## src/rtl/scroll_sequencer.sv

```systemverilog
// scroll_sequencer: moves whole rows of the text cell RAM inside a
// scrolling region one cell per cycle and blanks the vacated rows.
// A one-entry pending slot holds a request that arrives mid-scroll.
module scroll_sequencer #(
    parameter int LINES   = 30,
    parameter int COLUMNS = 80,
    parameter int CELL_W  = 16,
    parameter logic [CELL_W-1:0] BLANK = 16'h0020
) (
    input  logic              clk,
    input  logic              rst_n,
    input  logic              req_valid,
    output logic              req_ready,
    input  logic              req_dir,
    input  logic [7:0]        req_step,
    input  logic [7:0]        req_top,
    input  logic [7:0]        req_bottom,
    output logic              busy,
    output logic              done,
    output logic              rd_en,
    output logic [7:0]        rd_row,
    output logic [7:0]        rd_col,
    input  logic [CELL_W-1:0] rd_data,
    output logic              wr_en,
    output logic [7:0]        wr_row,
    output logic [7:0]        wr_col,
    output logic [CELL_W-1:0] wr_data
);

    localparam logic [7:0] LINES_B   = 8'(LINES);
    localparam logic [7:0] COPY_LAST = 8'(COLUMNS);
    localparam logic [7:0] CLR_LAST  = 8'(COLUMNS - 1);

    typedef enum logic [1:0] {IDLE, COPY, CLEAR, DONE} state_t;

    state_t     state, next_state;
    logic [7:0] col, row;
    logic       a_dir;
    logic [7:0] a_top, a_bottom, a_n;
    logic       p_full, p_dir;
    logic [7:0] p_top, p_bottom, p_step;
    logic       ready_en;

    logic       accept, launch, advance, use_pend, p_load;
    logic       l_dir, l_degen, l_copy;
    logic [7:0] l_top, l_bottom, l_step, l_h, l_n, l_row;
    logic       row_end, last_row, n_copy;
    logic [7:0] nrow, src;

    // A row is copied when its source row still lies inside the region;
    // sums are taken 9 bits wide so a region near row 255 cannot wrap.
    function automatic logic row_copies(input logic dir, input logic [7:0] r,
                                        input logic [7:0] top, input logic [7:0] bottom,
                                        input logic [7:0] n);
        if (!dir)
            return ({1'b0, r} + {1'b0, n}) <= {1'b0, bottom};
        else
            return {1'b0, r} >= ({1'b0, top} + {1'b0, n});
    endfunction

    // State register; reset aborts any scroll in progress.
    always_ff @(posedge clk) begin
        if (!rst_n) state <= IDLE;
        else        state <= next_state;
    end

    // Launch decode, row sequencing and next-state selection.
    always_comb begin
        accept   = req_valid && req_ready;
        use_pend = (state == DONE) && p_full;
        p_load   = accept && ((state == COPY) || (state == CLEAR) || use_pend);

        l_dir    = use_pend ? p_dir    : req_dir;
        l_top    = use_pend ? p_top    : req_top;
        l_bottom = use_pend ? p_bottom : req_bottom;
        l_step   = use_pend ? p_step   : req_step;
        l_degen  = (l_step == 8'd0) || (l_top > l_bottom) || (l_bottom >= LINES_B);
        l_h      = l_bottom - l_top + 8'd1;
        l_n      = (l_step < l_h) ? l_step : l_h;
        l_row    = l_dir ? l_bottom : l_top;
        l_copy   = row_copies(l_dir, l_row, l_top, l_bottom, l_n);

        row_end  = ((state == COPY) && (col == COPY_LAST)) ||
                   ((state == CLEAR) && (col == CLR_LAST));
        last_row = a_dir ? (row == a_top) : (row == a_bottom);
        nrow     = a_dir ? row - 8'd1 : row + 8'd1;
        n_copy   = row_copies(a_dir, nrow, a_top, a_bottom, a_n);

        launch     = 1'b0;
        advance    = 1'b0;
        next_state = state;
        case (state)
            IDLE: begin
                if (accept) launch = 1'b1;
            end
            COPY, CLEAR: begin
                if (row_end) begin
                    if (last_row) begin
                        next_state = DONE;
                    end else begin
                        advance    = 1'b1;
                        next_state = n_copy ? COPY : CLEAR;
                    end
                end
            end
            DONE: begin
                if (p_full || accept) launch = 1'b1;
                else                  next_state = IDLE;
            end
            default: next_state = IDLE;
        endcase
        if (launch) next_state = l_degen ? DONE : (l_copy ? COPY : CLEAR);
    end

    // Active request, row/column counters and the pending slot.
    always_ff @(posedge clk) begin
        if (!rst_n) begin
            ready_en <= 1'b0;
            col      <= '0;
            row      <= '0;
            a_dir    <= 1'b0;
            a_top    <= '0;
            a_bottom <= '0;
            a_n      <= '0;
            p_full   <= 1'b0;
            p_dir    <= 1'b0;
            p_top    <= '0;
            p_bottom <= '0;
            p_step   <= '0;
        end else begin
            ready_en <= 1'b1;
            if (launch) begin
                a_dir    <= l_dir;
                a_top    <= l_top;
                a_bottom <= l_bottom;
                a_n      <= l_n;
                row      <= l_row;
                col      <= '0;
            end else if (advance) begin
                row <= nrow;
                col <= '0;
            end else if ((state == COPY) || (state == CLEAR)) begin
                col <= col + 8'd1;
            end
            if (p_load) begin
                p_full   <= 1'b1;
                p_dir    <= req_dir;
                p_top    <= req_top;
                p_bottom <= req_bottom;
                p_step   <= req_step;
            end else if (use_pend) begin
                p_full <= 1'b0;
            end
        end
    end

    // RAM strobes and status; addresses and data read as zero when idle.
    always_comb begin
        busy      = (state != IDLE);
        done      = (state == DONE);
        req_ready = ready_en && (!p_full || (state == DONE));
        src       = a_dir ? row - a_n : row + a_n;

        rd_en  = (state == COPY) && (col != COPY_LAST);
        rd_row = rd_en ? src : 8'd0;
        rd_col = rd_en ? col : 8'd0;

        wr_en   = ((state == COPY) && (col != 8'd0)) || (state == CLEAR);
        wr_row  = '0;
        wr_col  = '0;
        wr_data = '0;
        if (wr_en) begin
            wr_row  = row;
            wr_col  = (state == COPY) ? col - 8'd1 : col;
            wr_data = (state == COPY) ? rd_data : BLANK;
        end
    end

endmodule

```

## config.mk

```make
export PLATFORM = ihp-sg13g2
export DESIGN_NAME = scroll_sequencer
export DESIGN_NICKNAME = d
export VERILOG_FILES = /design/src/rtl/scroll_sequencer.sv
export SDC_FILE = /design/constraint.sdc
export NUM_CORES = 1
export LEC_CHECK = 0
export BUFFER_PORTS_ARGS = -buffer_cell sg13g2_buf_2
export CAP_MARGIN = 20
export CORE_MARGIN = 24
export CORE_UTILIZATION = 52
export CTS_CLUSTER_SIZE = 5
export DETAILED_ROUTE_END_ITERATION = 8
export PLACE_DENSITY = 0.68
export SLEW_MARGIN = 0
export SYNTH_ARGS = -nofsm -noshare
export SYNTH_HDL_FRONTEND = slang
export SYNTH_SLANG_ARGS = --single-unit
```

## constraint.sdc

```tcl
create_clock -name clk -period 4.9 [get_ports clk]
set_input_delay 0.245 -clock clk [delete_from_list [all_inputs] [get_ports clk]]
set_output_delay 0.245 -clock clk [all_outputs]
set_load 0.02 [all_outputs]
```

; Word-level counts from Yosys, hierarchy flattened
; Cells that the tools add are included.
[word_totals]
regBits = 70
in_bits = 44
out_inout_bits = 53
word_cells = 107
[op_classes]
n_addsub = 12
n_lt_le_gt_ge = 7
n_eq_ne = 10
mux = 37
n_bitwise = 1
n_reduce_logical = 27
[ops]
columns = cell, count
row1 = 2-to-1 mux 8 bit, 14
row2 = adder 8 x 8 -> 9 bit, 4
row3 = 2-to-1 mux 16 bit, 2
row4 = adder 8 x 1 -> 8 bit (second input constant), 3
row5 = greater-or-equal comparator 8 x 9 -> 1 bit, 2
row6 = less-or-equal comparator 9 x 8 -> 1 bit, 2
row7 = == test 8 x 7 -> 1 bit (second input constant), 2
row8 = == test 8 bit, 2
row9 = subtractor 8 x 1 -> 8 bit (second input constant), 2
row10 = subtractor 8 bit, 2
row11 = 2-to-1 mux 2 bit, 7
row12 = 2-to-1 mux 1 bit, 12
row13 = adder 8 bit, 1
row14 = greater-or-equal comparator 8 x 5 -> 1 bit (second input constant), 1
row15 = > comparator 8 bit, 1
row16 = logical AND 1 bit, 8
row17 = zero test 8 bit, 1
row18 = logical OR 1 bit, 8
row19 = less-than comparator 8 bit, 1
row20 = inequality test 8 x 7 -> 1 bit (second input constant), 1
row21 = nonzero test 8 bit, 1
row22 = inequality test 3 bit (second input constant), 2
row23 = nonzero test 2 bit, 3
row24 = == test 2 bit (second input constant), 2
row25 = 10 further kinds, 10

; Logic depth before layout (Yosys ltp)
; Gate-level depths: netlist (run 1).
[logic_depth]
word_depth = 13
ltp_mapped = 27
ltp_nobuf = 18

; Worst setup path before layout (run 1)
; Ideal clock, no wire load.
[synth_timing]
kind = in2reg
from = input req_top[0]
to = register state[0]
setup_time_ns = 0.117
arrival_ns = 3.038
required_ns = 4.783
slack_ns = 1.746
path_stages = 25
path_cell_list = buf_4 > nand2b_1 > buf_4 > o21ai_1 > a221oi_1 > buf_4 > or4_1 > buf_2 > nand3_1 > buf_4 > a221oi_1 > a221oi_1 > or2_1 > buf_2 > and2_1 > buf_4 > mux2_1 > a221oi_1 > or2_2 > mux2_1 > nand4_1 > and4_1 > or4_1 > a22oi_1 > a21o_1
[synth_via]
elab_chain_len = 11
[synth_rtl]
columns = element, line_no
row1 = start: declaration, 16  ; input logic [7:0] req_top,
row2 = 2-to-1 mux 8 bit (*), 74  ; l_top = use_pend ? p_top : req_top;
row3 = subtractor 8 bit, 78  ; l_h = l_bottom - l_top + 8'd1;
row4 = adder 8 x 1 -> 8 bit, 78
row5 = less-than comparator 8 bit, 79  ; l_n = (l_step < l_h) ? l_step : l_h;
row6 = 2-to-1 mux 8 bit, 79
row7 = "adder 8 x 8 -> 9 bit, on equally long branches", "56, 58"
row8 = less-or-equal comparator 9 x 8 -> 1 bit / greater-or-equal comparator 8 x 9 -> 1 bit (equally long branches), "56, 58"
row9 = 2-to-1 mux 1 bit, 55  ; if (!dir)
row10 = 2-to-1 mux 2 bit, 112  ; if (launch) next_state = l_degen ? DONE : (l_copy ? COPY : CLEAR);
row11 = 2-to-1 mux 2 bit (*) (2 in a row), 112
row12 = end signal: assignment, 64  ; else state <= next_state;
row13 = end: declaration, 36  ; state_t state, next_state;
; Every way passes the cells marked *; elsewhere a longest branch is shown, timed or not.
; A chain may end at the register's enable or synchronous reset.

; Worst setup path after layout (run 1)
[layout_timing]
from = register p_full
to = register state[0]
[layout_via]
elab_chain_len = 12
[layout_rtl]
columns = element, line_no
row1 = start: declaration, 40  ; logic p_full, p_dir;
row2 = start signal: assignment, 125  ; p_full <= 1'b0;
row3 = start signal: assignment, 146  ; p_full <= 1'b1;
row4 = start signal: assignment, 152  ; p_full <= 1'b0;
row5 = logical AND 1 bit, 70  ; use_pend = (state == DONE) && p_full;
row6 = "2-to-1 mux 8 bit, on equally long branches", "75, 74"
row7 = subtractor 8 bit, 78
row8 = adder 8 x 1 -> 8 bit, 78
row9 = less-than comparator 8 bit, 79
row10 = 2-to-1 mux 8 bit, 79
row11 = "adder 8 x 8 -> 9 bit, on equally long branches", "56, 58"
row12 = less-or-equal comparator 9 x 8 -> 1 bit / greater-or-equal comparator 8 x 9 -> 1 bit (equally long branches), "56, 58"
row13 = 2-to-1 mux 1 bit, 55
row14 = 2-to-1 mux 2 bit (3 in a row), 112
; Several ways; a longest one is shown, not always the timed one.

==> results of run 1 <==
-- registers in the layout (all words and copies together) (netlist names), 2 cells and up --
| signal | count |
|---|---|
| a_bottom | 8 |
| a_n | 8 |
| a_top | 8 |
| col | 8 |
| p_bottom | 8 |
| p_step | 8 |
| p_top | 8 |
| row | 8 |
| state | 2 |
-- power groups by stage --
stage                     Clock (mW)  Sequential [mW]  Combinational, mW
after floorplan                    0            0.914               1.22
after global placement             0            0.962               1.42
after detailed placement           0            0.964               1.45
after CTS                      0.726            0.957               1.45
after global routing           0.751            0.968               1.62
final                          0.712            0.957               1.46
-- cell type report --
class                   count  share of cell area, %
flip-flops and latches     70                  19.81
tie cells                  70                  2.934
clock buffers              17                  4.328
repair buffers            172                  8.227
multi-input cells        1067                  62.97
inverters                  45                  1.415
clock inverters            10                 0.3144
-- worst max path at each step --
stage                                 end  slack [ns]  cells past startpoint
floorplan           state[0]$_SDFFE_PN0P_        1.75                     25
global placement    state[0]$_SDFFE_PN0P_        0.72                     23
detailed placement  state[0]$_SDFFE_PN0P_        0.58                     24
CTS                 state[0]$_SDFFE_PN0P_        0.57                     24
global route        state[0]$_SDFFE_PN0P_        0.15                     23
finish              state[0]$_SDFFE_PN0P_        0.55                     24
-- cell usage in the layout (no fill, tap or decap), types with 28 or more instances in the layout --
cell type and count:
nor2b_1 37, and2_1 52, o21ai_1 80, nand2b_1 49, inv_1 55, nand2_1 121
xor2_1 28, tiehi 70, dfrbpq_1 70, a21o_1 33, xnor2_1 94, buf_2 97
a21oi_1 149, buf_1 75, mux2_1 53, nor3_1 44, nor2_1 144, nand3_1 39
-- layer usage --
layer | vias up | wire length (microns) | track usage [%]
Metal1 | 4695 | - | -
Metal3 | 292 | 14430 | 14.07
Metal2 | 4040 | 18560 | 24.35
Metal5 | - | 22 | 0
Metal4 | 6 | 1600 | 0.1615
-- critical path: stages (launching register included) --
cell and delay, ns:
dfrbpq_1 0.26, nand3_1 0.23, buf_1 0.19, buf_2 0.16, buf_1 0.16, buf_1 0.18
mux2_1 0.22, nor3_1 0.17, a221oi_1 0.16, a221oi_1 0.22, or2_1 0.18, buf_1 0.18
buf_1 0.18, buf_1 0.16, buf_1 0.18, and4_1 0.21, nand3b_1 0.10, nand4_1 0.15
nand4_1 0.09, nand4_1 0.25, nand3_1 0.10, and3_1 0.13, or4_1 0.09, a22oi_1 0.15
a21o_1 0.15
-- through the flow --
stage               area (sq um)  util [%]  hold slack, ns
floorplan                  16330         -          0.2772
detailed placement         16510     55.70          0.3002
CTS                        17310     58.41         0.06782
global placement           16510     55.70          0.2960
global route               17310     58.41         0.06597
finish                     17310     58.41         0.09852
-- kinds of logic after synthesis --
group | Yosys count | share of synthesized area, %
mux | 53 | 6.074
flops | 70 | 21.66
simple gates | 583 | 31.99
other cells | 1 | 0.04584
xor+xnor | 122 | 11.19
buf+inv | 182 | 9.432
compound gates | 309 | 19.62
==> reports/metrics.csv, run 1 <==
metric;value;unit
setup ws final;0.5469;ns
Final ANT Viol Nets;0;
part of the power in registers;30.6;%
Comb power frac;46.7;%
Worst Hold Endpoint;ready_en$_DFF_P_;
H-tree Lvls;4;
switch share;36.39;%
Syn Std Cell Area;0.01583;sq mm
Layout Skew;0.005973;ns
Hold Crit Class;primary input to flip-flop;
top_reg_cell synth;dfrbpq_1;
share of the synthesized area in the top cell type;21.66;%
P per Cell Area;180.8;mW/mm^2
DRC violations left;0;
pin count of the biggest net entering global routing;17;
crit-path max FO;8;
Distinct cells, synth;34;
Final Slew Violations;0;
fin crit period;4.353;ns
Worst Hold Launch;rst_n;
Detailed Route Iter0 Violations;631;
top cells by area, synth;dfrbpq_1 (22%), xnor2_1 (8.6%), a21oi_1 (8.5%), nor2_1 (6.6%), mux2_1 (6.1%);
Vias/cell;6.225;
Resized cells post-CTS;0;
Arr. time, crit path;4.54;ns
HPWL Detailed;28220;microns
core area;0.02964;sq mm
overall power;3.130;mW
critical path type;flip-flop to flip-flop;
hold depth;1;
die area;0.04950;sq mm
Mapped Cells;1320;
aggregate global-route resource usage;9.360;%
ant diodes;0;
Critical Path Start;p_full$_SDFFE_PN0P_;
Slew headroom;79.34;%
Pre-Repair DR Iteration Count;5;
clock sink count;70;
P_sw;1.139;mW
Synth Register Bits;70;
Clk Latency, worst-skew pair;0.30;ns
startpoint types;flip-flop;
Clock Tree Buf Depth;2;
pre-CTS setup slack;0.5813;ns
multi-input logic area;0.01090;sq mm
RSZ-0062 raised after global routing;no;
most common cell in the netlist;a21oi_1;
max_cap viols;0;
Lkg Pwr;837.6;nW
cts hold-fix bufs;0;
Final period util;88.84;%
fill count;1740;
Layout Nets;1487;
Root Driver;buf_8;
failing checks;fanout limit;
run status;finished with violations;
dpl cells;1424;
Clk pwr share;22.7;%
initial antenna violation count;0;
Worst-Margin Slew;0.5181;ns
Hold Vio Cnt, Final;0;
area grow syn2layout;9.351;%
vias in the first global route;8750;
register area share after synthesis;21.66;%
max-fanout violation count;1;
FF+latch area;0.003429;sq mm
worst-case reg-to-reg path depth;24;
clock slew at reported path FFs;0.03;ns
worst reg2reg setup slack;0.55;ns
routed len/inst;23.86;microns
peak supply drop;4.265;mV
fmax;229.7;MHz
I/O Buffers;96;
share of cells above drive strength 1;8.132;%
CTS tree;done;
synth cell count leaders;a21oi_1 (149), nor2_1 (144), nand2_1 (121);
CP Capture Type;flip-flop;
reg2reg end;state[0]$_SDFFE_PN0P_;
Die X-Extent;222.5;microns
Ys Warns;1;
global-route wire length before repair;54580;microns
area leader, netlist;dfrbpq_1;
clock buffers created by TritonCTS;17;
vias post-DR;9033;
postcts setup bufs;0;
FF-to-FF Start;p_full$_SDFFE_PN0P_;
worst path required time;5.09;ns
DIE HEIGHT;222.5;microns
row cnt;45;
Initial Utilization;53.42;%
WL final;34620;microns
Post-Layout Cell Count;1451;
# setup viols final;0;
IO Count;97;
total congestion overflow;0;
Final TNS setup;0;ns
Avg Cell Area, Syn;11.99;sq um
routability cong.;0.5172;
Pint;1.990;mW
Tapcells;0;
Note: power is estimated with default switching activity, not from simulation.
==> run 2, diff against run 1 <==
Settings changed: CORE_MARGIN 24 to not set, RECOVER_POWER set to 50.
==> run 2 against run 1 <==
- the flow still finishes with violations (fanout limit)
- fmax rose by 1.5%
- critical path type unchanged
- global-route usage is 1.1 points higher
- critical path depth shrank 4
- sequential power barely moved
- die area fell by 11%
- highest routed layer unchanged
- non-clock buffer count rose by 1
- hold slack improved by 0.0017 ns
- final cell count about the same
- worst setup slack improved by 0.066 ns
- largest cell class unchanged
- total power barely moved
==> reports/metrics.csv, run 2 (synthesis gave the netlist of run 1 again) <==
metric;value;unit
Lkg Pwr;833.4;nW
ant diodes;0;
Pint;1.985;mW
row cnt;45;
crit-path most repeated cell;buf_1;
Final ANT Viol Nets;0;
DIE HEIGHT;209.5;microns
H-tree Lvls;4;
total congestion overflow;0;
clock slew at reported path FFs;0.03;ns
Slew headroom;80.27;%
Resized cells post-CTS;0;
clock sink count;70;
IO Count;97;
max_cap viols;0;
WL final;34520;microns
postcts setup bufs;0;
# setup viols final;0;
cts hold-fix bufs;0;
routability cong.;0.5391;
Worst-Margin Slew;0.4947;ns
fin crit period;4.287;ns
share of cells above drive strength 1;6.267;%
die area;0.04389;sq mm
I/O Buffers;96;
Tapcells;0;
clock buffers created by TritonCTS;17;
Hold Crit Class;primary input to flip-flop;
max-fanout violation count;1;
vias in the first global route;8696;
Comb power frac;46.6;%
critical path type;flip-flop to flip-flop;
CP peak stage delay;0.31;ns
CP Capture Type;flip-flop;
worst path required time;5.08;ns
commonest cells after routing, fill and taps aside;a21oi_1 (149), nor2_1 (144), nand2_1 (121);
crit-path max FO;8;
Initial Utilization;53.57;%
P_sw;1.147;mW
Die X-Extent;209.5;microns
P per Cell Area;181.4;mW/mm^2
HPWL Detailed;27950;microns
switch share;36.61;%
part of the power in registers;30.6;%
run status;finished with violations;
worst-path cell chain;nand3_1, buf_1, buf_1, mux2_1, xnor2_1, xnor2_1, a221oi_1, o21ai_1, buf_1, buf_1, nand2_2, mux2_1, a21oi_1, nor3_1, xnor2_1, nor2b_1, a221oi_1, a21oi_1, a22oi_1, a21o_1;
global-route wire length before repair;55050;microns
startpoint types;flip-flop;
area grow syn2layout;9.088;%
aggregate global-route resource usage;10.42;%
Root Driver;buf_8;
Detailed Route Iter0 Violations;745;
CTS tree;done;
Clk pwr share;22.7;%
vias post-DR;9074;
pre-CTS setup slack;0.7517;ns
pin count of the biggest net entering global routing;17;
RSZ-0062 raised after global routing;no;
Final period util;87.50;%
initial antenna violation count;0;
DRC violations left;0;
Hold Vio Cnt, Final;0;
Final Slew Violations;0;
Layout Skew;0.004253;ns
Layout Nets;1488;
Final TNS setup;0;ns
fmax;233.2;MHz
peak supply drop;4.356;mV
Pre-Repair DR Iteration Count;5;
Clk Latency, worst-skew pair;0.30;ns
setup ws final;0.6125;ns
Worst path slowest cell;nand3_1;
routed len/inst;23.77;microns
Clock Tree Buf Depth;2;
failing checks;fanout limit;
Arr. time, crit path;4.47;ns
fill count;1756;
commonest non-fill, non-tap cell in the layout;a21oi_1;
core area;0.02956;sq mm
Vias/cell;6.249;
run 2: path summary, 6_finish.rpt:
path                                from                     end  slack (ns)  depth (start not counted)
setup / recovery     p_full$_SDFFE_PN0P_   state[0]$_SDFFE_PN0P_        0.61                         20
hold / removal                     rst_n        ready_en$_DFF_P_        0.10                          1
setup reg to reg     p_full$_SDFFE_PN0P_   state[0]$_SDFFE_PN0P_        0.61                         20
hold reg to reg   p_step[5]$_SDFFE_PN0P_  p_step[5]$_SDFFE_PN0P_        0.31                          2
run 2: metrics by stage:
stage / utilization [%] / power, mW / hold WS [ns] / std cells / instance area, sq um
final: 58.43 / 3.133 / 0.1003 / 1452 / 17270
after global routing: 58.43 / 3.335 / 0.07507 / 1452 / 17270
after CTS: 58.60 / 3.140 / 0.04806 / 1452 / 17320
after detailed placement: 55.88 / 2.407 / 0.2964 / 1425 / 16520
after global placement: 55.88 / 2.388 / 0.2913 / 1425 / 16520
after floorplan: - / 2.130 / 0.2772 / 1389 / 16330
run 2: cell type report:
type                    instances  area (sq um)  share of cell area (%)
clock buffers                  17         749.3                   4.339
flip-flops and latches         70          3429                   19.86
tie cells                      70         508.0                   2.941
multi-input cells            1067         10900                   63.13
inverters                      45         244.9                   1.418
clock inverters                10         54.43                  0.3152
repair buffers                173          1383                   8.005
run 2: metal layers:
layer	share of wire, %	track usage [%]	routed length [microns]
Metal3	43	15.90	14810
Metal2	53	26.75	18260
Metal4	4.1	0.2502	1426
Metal5	0.049	0	17
run 2: critical path, delay by kind of cell (launching register included):
kind / cells / cell delay, ns
AOI/OAI and AO/OA: 7 / 1.25
buffers and inverters: 4 / 0.80
and+or+nand+nor: 4 / 0.74
xor gates and xnor gates: 3 / 0.66
muxes: 2 / 0.42
DFF: 1 / 0.27
run 2: power groups by stage:
stage | clock, mW | combinational, mW | sequential (mW)
6_report | 0.712 | 1.46 | 0.959
4_1_cts | 0.727 | 1.45 | 0.960
2_1_floorplan | 0 | 1.22 | 0.914
3_5_place_dp | 0 | 1.44 | 0.967
3_3_place_gp | 0 | 1.42 | 0.965
5_1_grt | 0.751 | 1.61 | 0.970
==> run 3, diff against run 2 <==
Settings changed: ABC_AREA set to 0, CORE_UTILIZATION 52 to 40, MAX_ROUTING_LAYER set to Metal4, PLACE_DENSITY 0.68 to 0.54.
==> run 3 against run 2 <==
- the flow still finishes with violations (fanout limit)
- worst setup slack improved by 0.0026 ns
- global-route usage up 1.5 points
- clock power up 1%
- critical path depth fell by 1
- critical path type unchanged
- largest cell class unchanged
- highest routed layer is now Metal4
==> reports/metrics.csv, run 3 (synthesis gave the netlist of run 1 again) <==
metric;value;unit
Arr. time, crit path;4.47;ns
reg2reg end;state[0]$_SDFFE_PN0P_;
Tapcells;0;
# setup viols final;0;
Comb power frac;46.6;%
core area;0.03897;sq mm
Die X-Extent;234.0;microns
worst path required time;5.09;ns
vias in the first global route;8785;
P per Cell Area;181.3;mW/mm^2
startpoint types;flip-flop;
die area;0.05473;sq mm
HPWL Detailed;28960;microns
CTS tree;done;
critical path type;flip-flop to flip-flop;
row cnt;52;
Slew headroom;81.05;%
I/O Buffers;96;
Final period util;87.45;%
H-tree Lvls;4;
Hold Vio Cnt, Final;0;
Clock Tree Buf Depth;2;
Hold Crit Class;primary input to flip-flop;
DIE HEIGHT;234.0;microns
switch share;36.61;%
Pre-Repair DR Iteration Count;4;
Root Driver;buf_8;
Clk pwr share;23.0;%
FF-to-FF Start;state[0]$_SDFFE_PN0P_;
routed len/inst;24.25;microns
Worst Hold Launch;req_step[7];
FF+latch area;0.003429;sq mm
Resized cells post-CTS;0;
max_cap viols;0;
DRC violations left;0;
total congestion overflow;0;
vias post-DR;8762;
pin count of the biggest net entering global routing;17;
Final Instance Area;0.01731;sq mm
fill count;2533;
worst-case reg-to-reg path depth;19;
fin util;44.41;%
run status;finished with violations;
Layout Nets;1491;
multi-input logic area;0.01090;sq mm
Final ANT Viol Nets;0;
Pint;1.987;mW
Worst Hold Endpoint;p_step[7]$_SDFFE_PN0P_;
worst reg2reg setup slack;0.62;ns
Detailed Route Iter0 Violations;398;
Initial Utilization;40.63;%
Worst-Margin Slew;0.4750;ns
IO Count;97;
max-fanout violation count;1;
initial antenna violation count;0;
part of the power in registers;30.5;%
Final Slew Violations;0;
Clk Latency, worst-skew pair;0.31;ns
Final TNS setup;0;ns
global-route wire length before repair;55930;microns
failing checks;fanout limit;
clock slew at reported path FFs;0.03;ns
CP Capture Type;flip-flop;
share of cells above drive strength 1;6.392;%
overall power;3.137;mW
clock sink count;70;
fmax;233.4;MHz
aggregate global-route resource usage;11.89;%
area grow syn2layout;9.305;%
commonest non-fill, non-tap cell in the layout;a21oi_1;
ant diodes;0;
Vias/cell;6.022;
peak supply drop;4.555;mV
clock buffers created by TritonCTS;17;
Lkg Pwr;1406;nW
hold depth;3;
Layout Skew;0.01043;ns
Placed Area;0.01653;sq mm
commonest cells after routing, fill and taps aside;a21oi_1 (149), nor2_1 (144), nand2_1 (121);
routability cong.;0.5787;
crit-path max FO;8;
WL final;35290;microns
P_sw;1.148;mW
RSZ-0062 raised after global routing;no;
Critical Path Start;state[0]$_SDFFE_PN0P_;
fin crit period;4.285;ns
## run 3: power groups by stage
stage / Sequential (mW) / Combinational (mW) / Clock, mW
detailed placement: 0.965 / 1.46 / 0
floorplan: 0.914 / 1.22 / 0
finish: 0.956 / 1.46 / 0.720
CTS: 0.958 / 1.47 / 0.739
global route: 0.969 / 1.63 / 0.765
global placement: 0.964 / 1.45 / 0
## run 3: worst max path at each step
stage,to,cells past startpoint,slack [ns]
global route,state[0]$_SDFFE_PN0P_,21,0.21
CTS,state[0]$_SDFFE_PN0P_,19,0.63
finish,state[0]$_SDFFE_PN0P_,19,0.62
global placement,state[0]$_SDFFE_PN0P_,20,0.61
floorplan,state[0]$_SDFFE_PN0P_,25,1.75
detailed placement,state[0]$_SDFFE_PN0P_,20,0.64
## run 3: timing repair
item / CTS / global route
hold endpoints to repair: 0 / 1
setup endpoints to repair: 0 / 0
setup buffers: 0 / 0
hold buffers: 0 / 1
## run 3: metal layers
layer	vias to the layer above	global-route usage [%]	part of all wire, %	routed length, microns
Metal2	3933	21.26	53	18800
Metal3	127	13.87	44	15700
Metal4	0	0	2.2	784
Metal1	4702	-	-	-
Metal5	-	-	0	0
## run 3: per-stage QoR
stage | setup WS (ns) | cells | hold WS [ns]
finish | 0.6151 | 1455 | 0.1266
global route | 0.2140 | 1455 | 0.09393
CTS | 0.6324 | 1454 | 0.02226
detailed placement | 0.6433 | 1427 | 0.2966
global placement | 0.6114 | 1427 | 0.2970
floorplan | 1.746 | 1389 | 0.2772
## run 3: worst max-delay path, cell delays in order, from the launching register on
cell and delay, ns:
dfrbpq_1 0.19, buf_1 0.15, and2_1 0.19, a221oi_1 0.45, or4_1 0.30, nand3_1 0.22, a221oi_1 0.32, a221oi_1 0.21
or2_1 0.21, and2_1 0.14, buf_1 0.16, o21ai_1 0.37, xnor2_1 0.26, nor2_1 0.09, o21ai_1 0.10, nand4_1 0.15
and4_1 0.12, or4_1 0.20, a22oi_1 0.18, a21o_1 0.15
## run 3: final cells by class
type | count | share of cell area, %
Multi-Input combinational cell | 1067 | 63.00
Sequential cell | 70 | 19.82
Timing Repair Buffer | 176 | 8.188
Clock buffer | 17 | 4.330
Tie cell | 70 | 2.936
Inverter | 45 | 1.415
Clock inverter | 10 | 0.3145
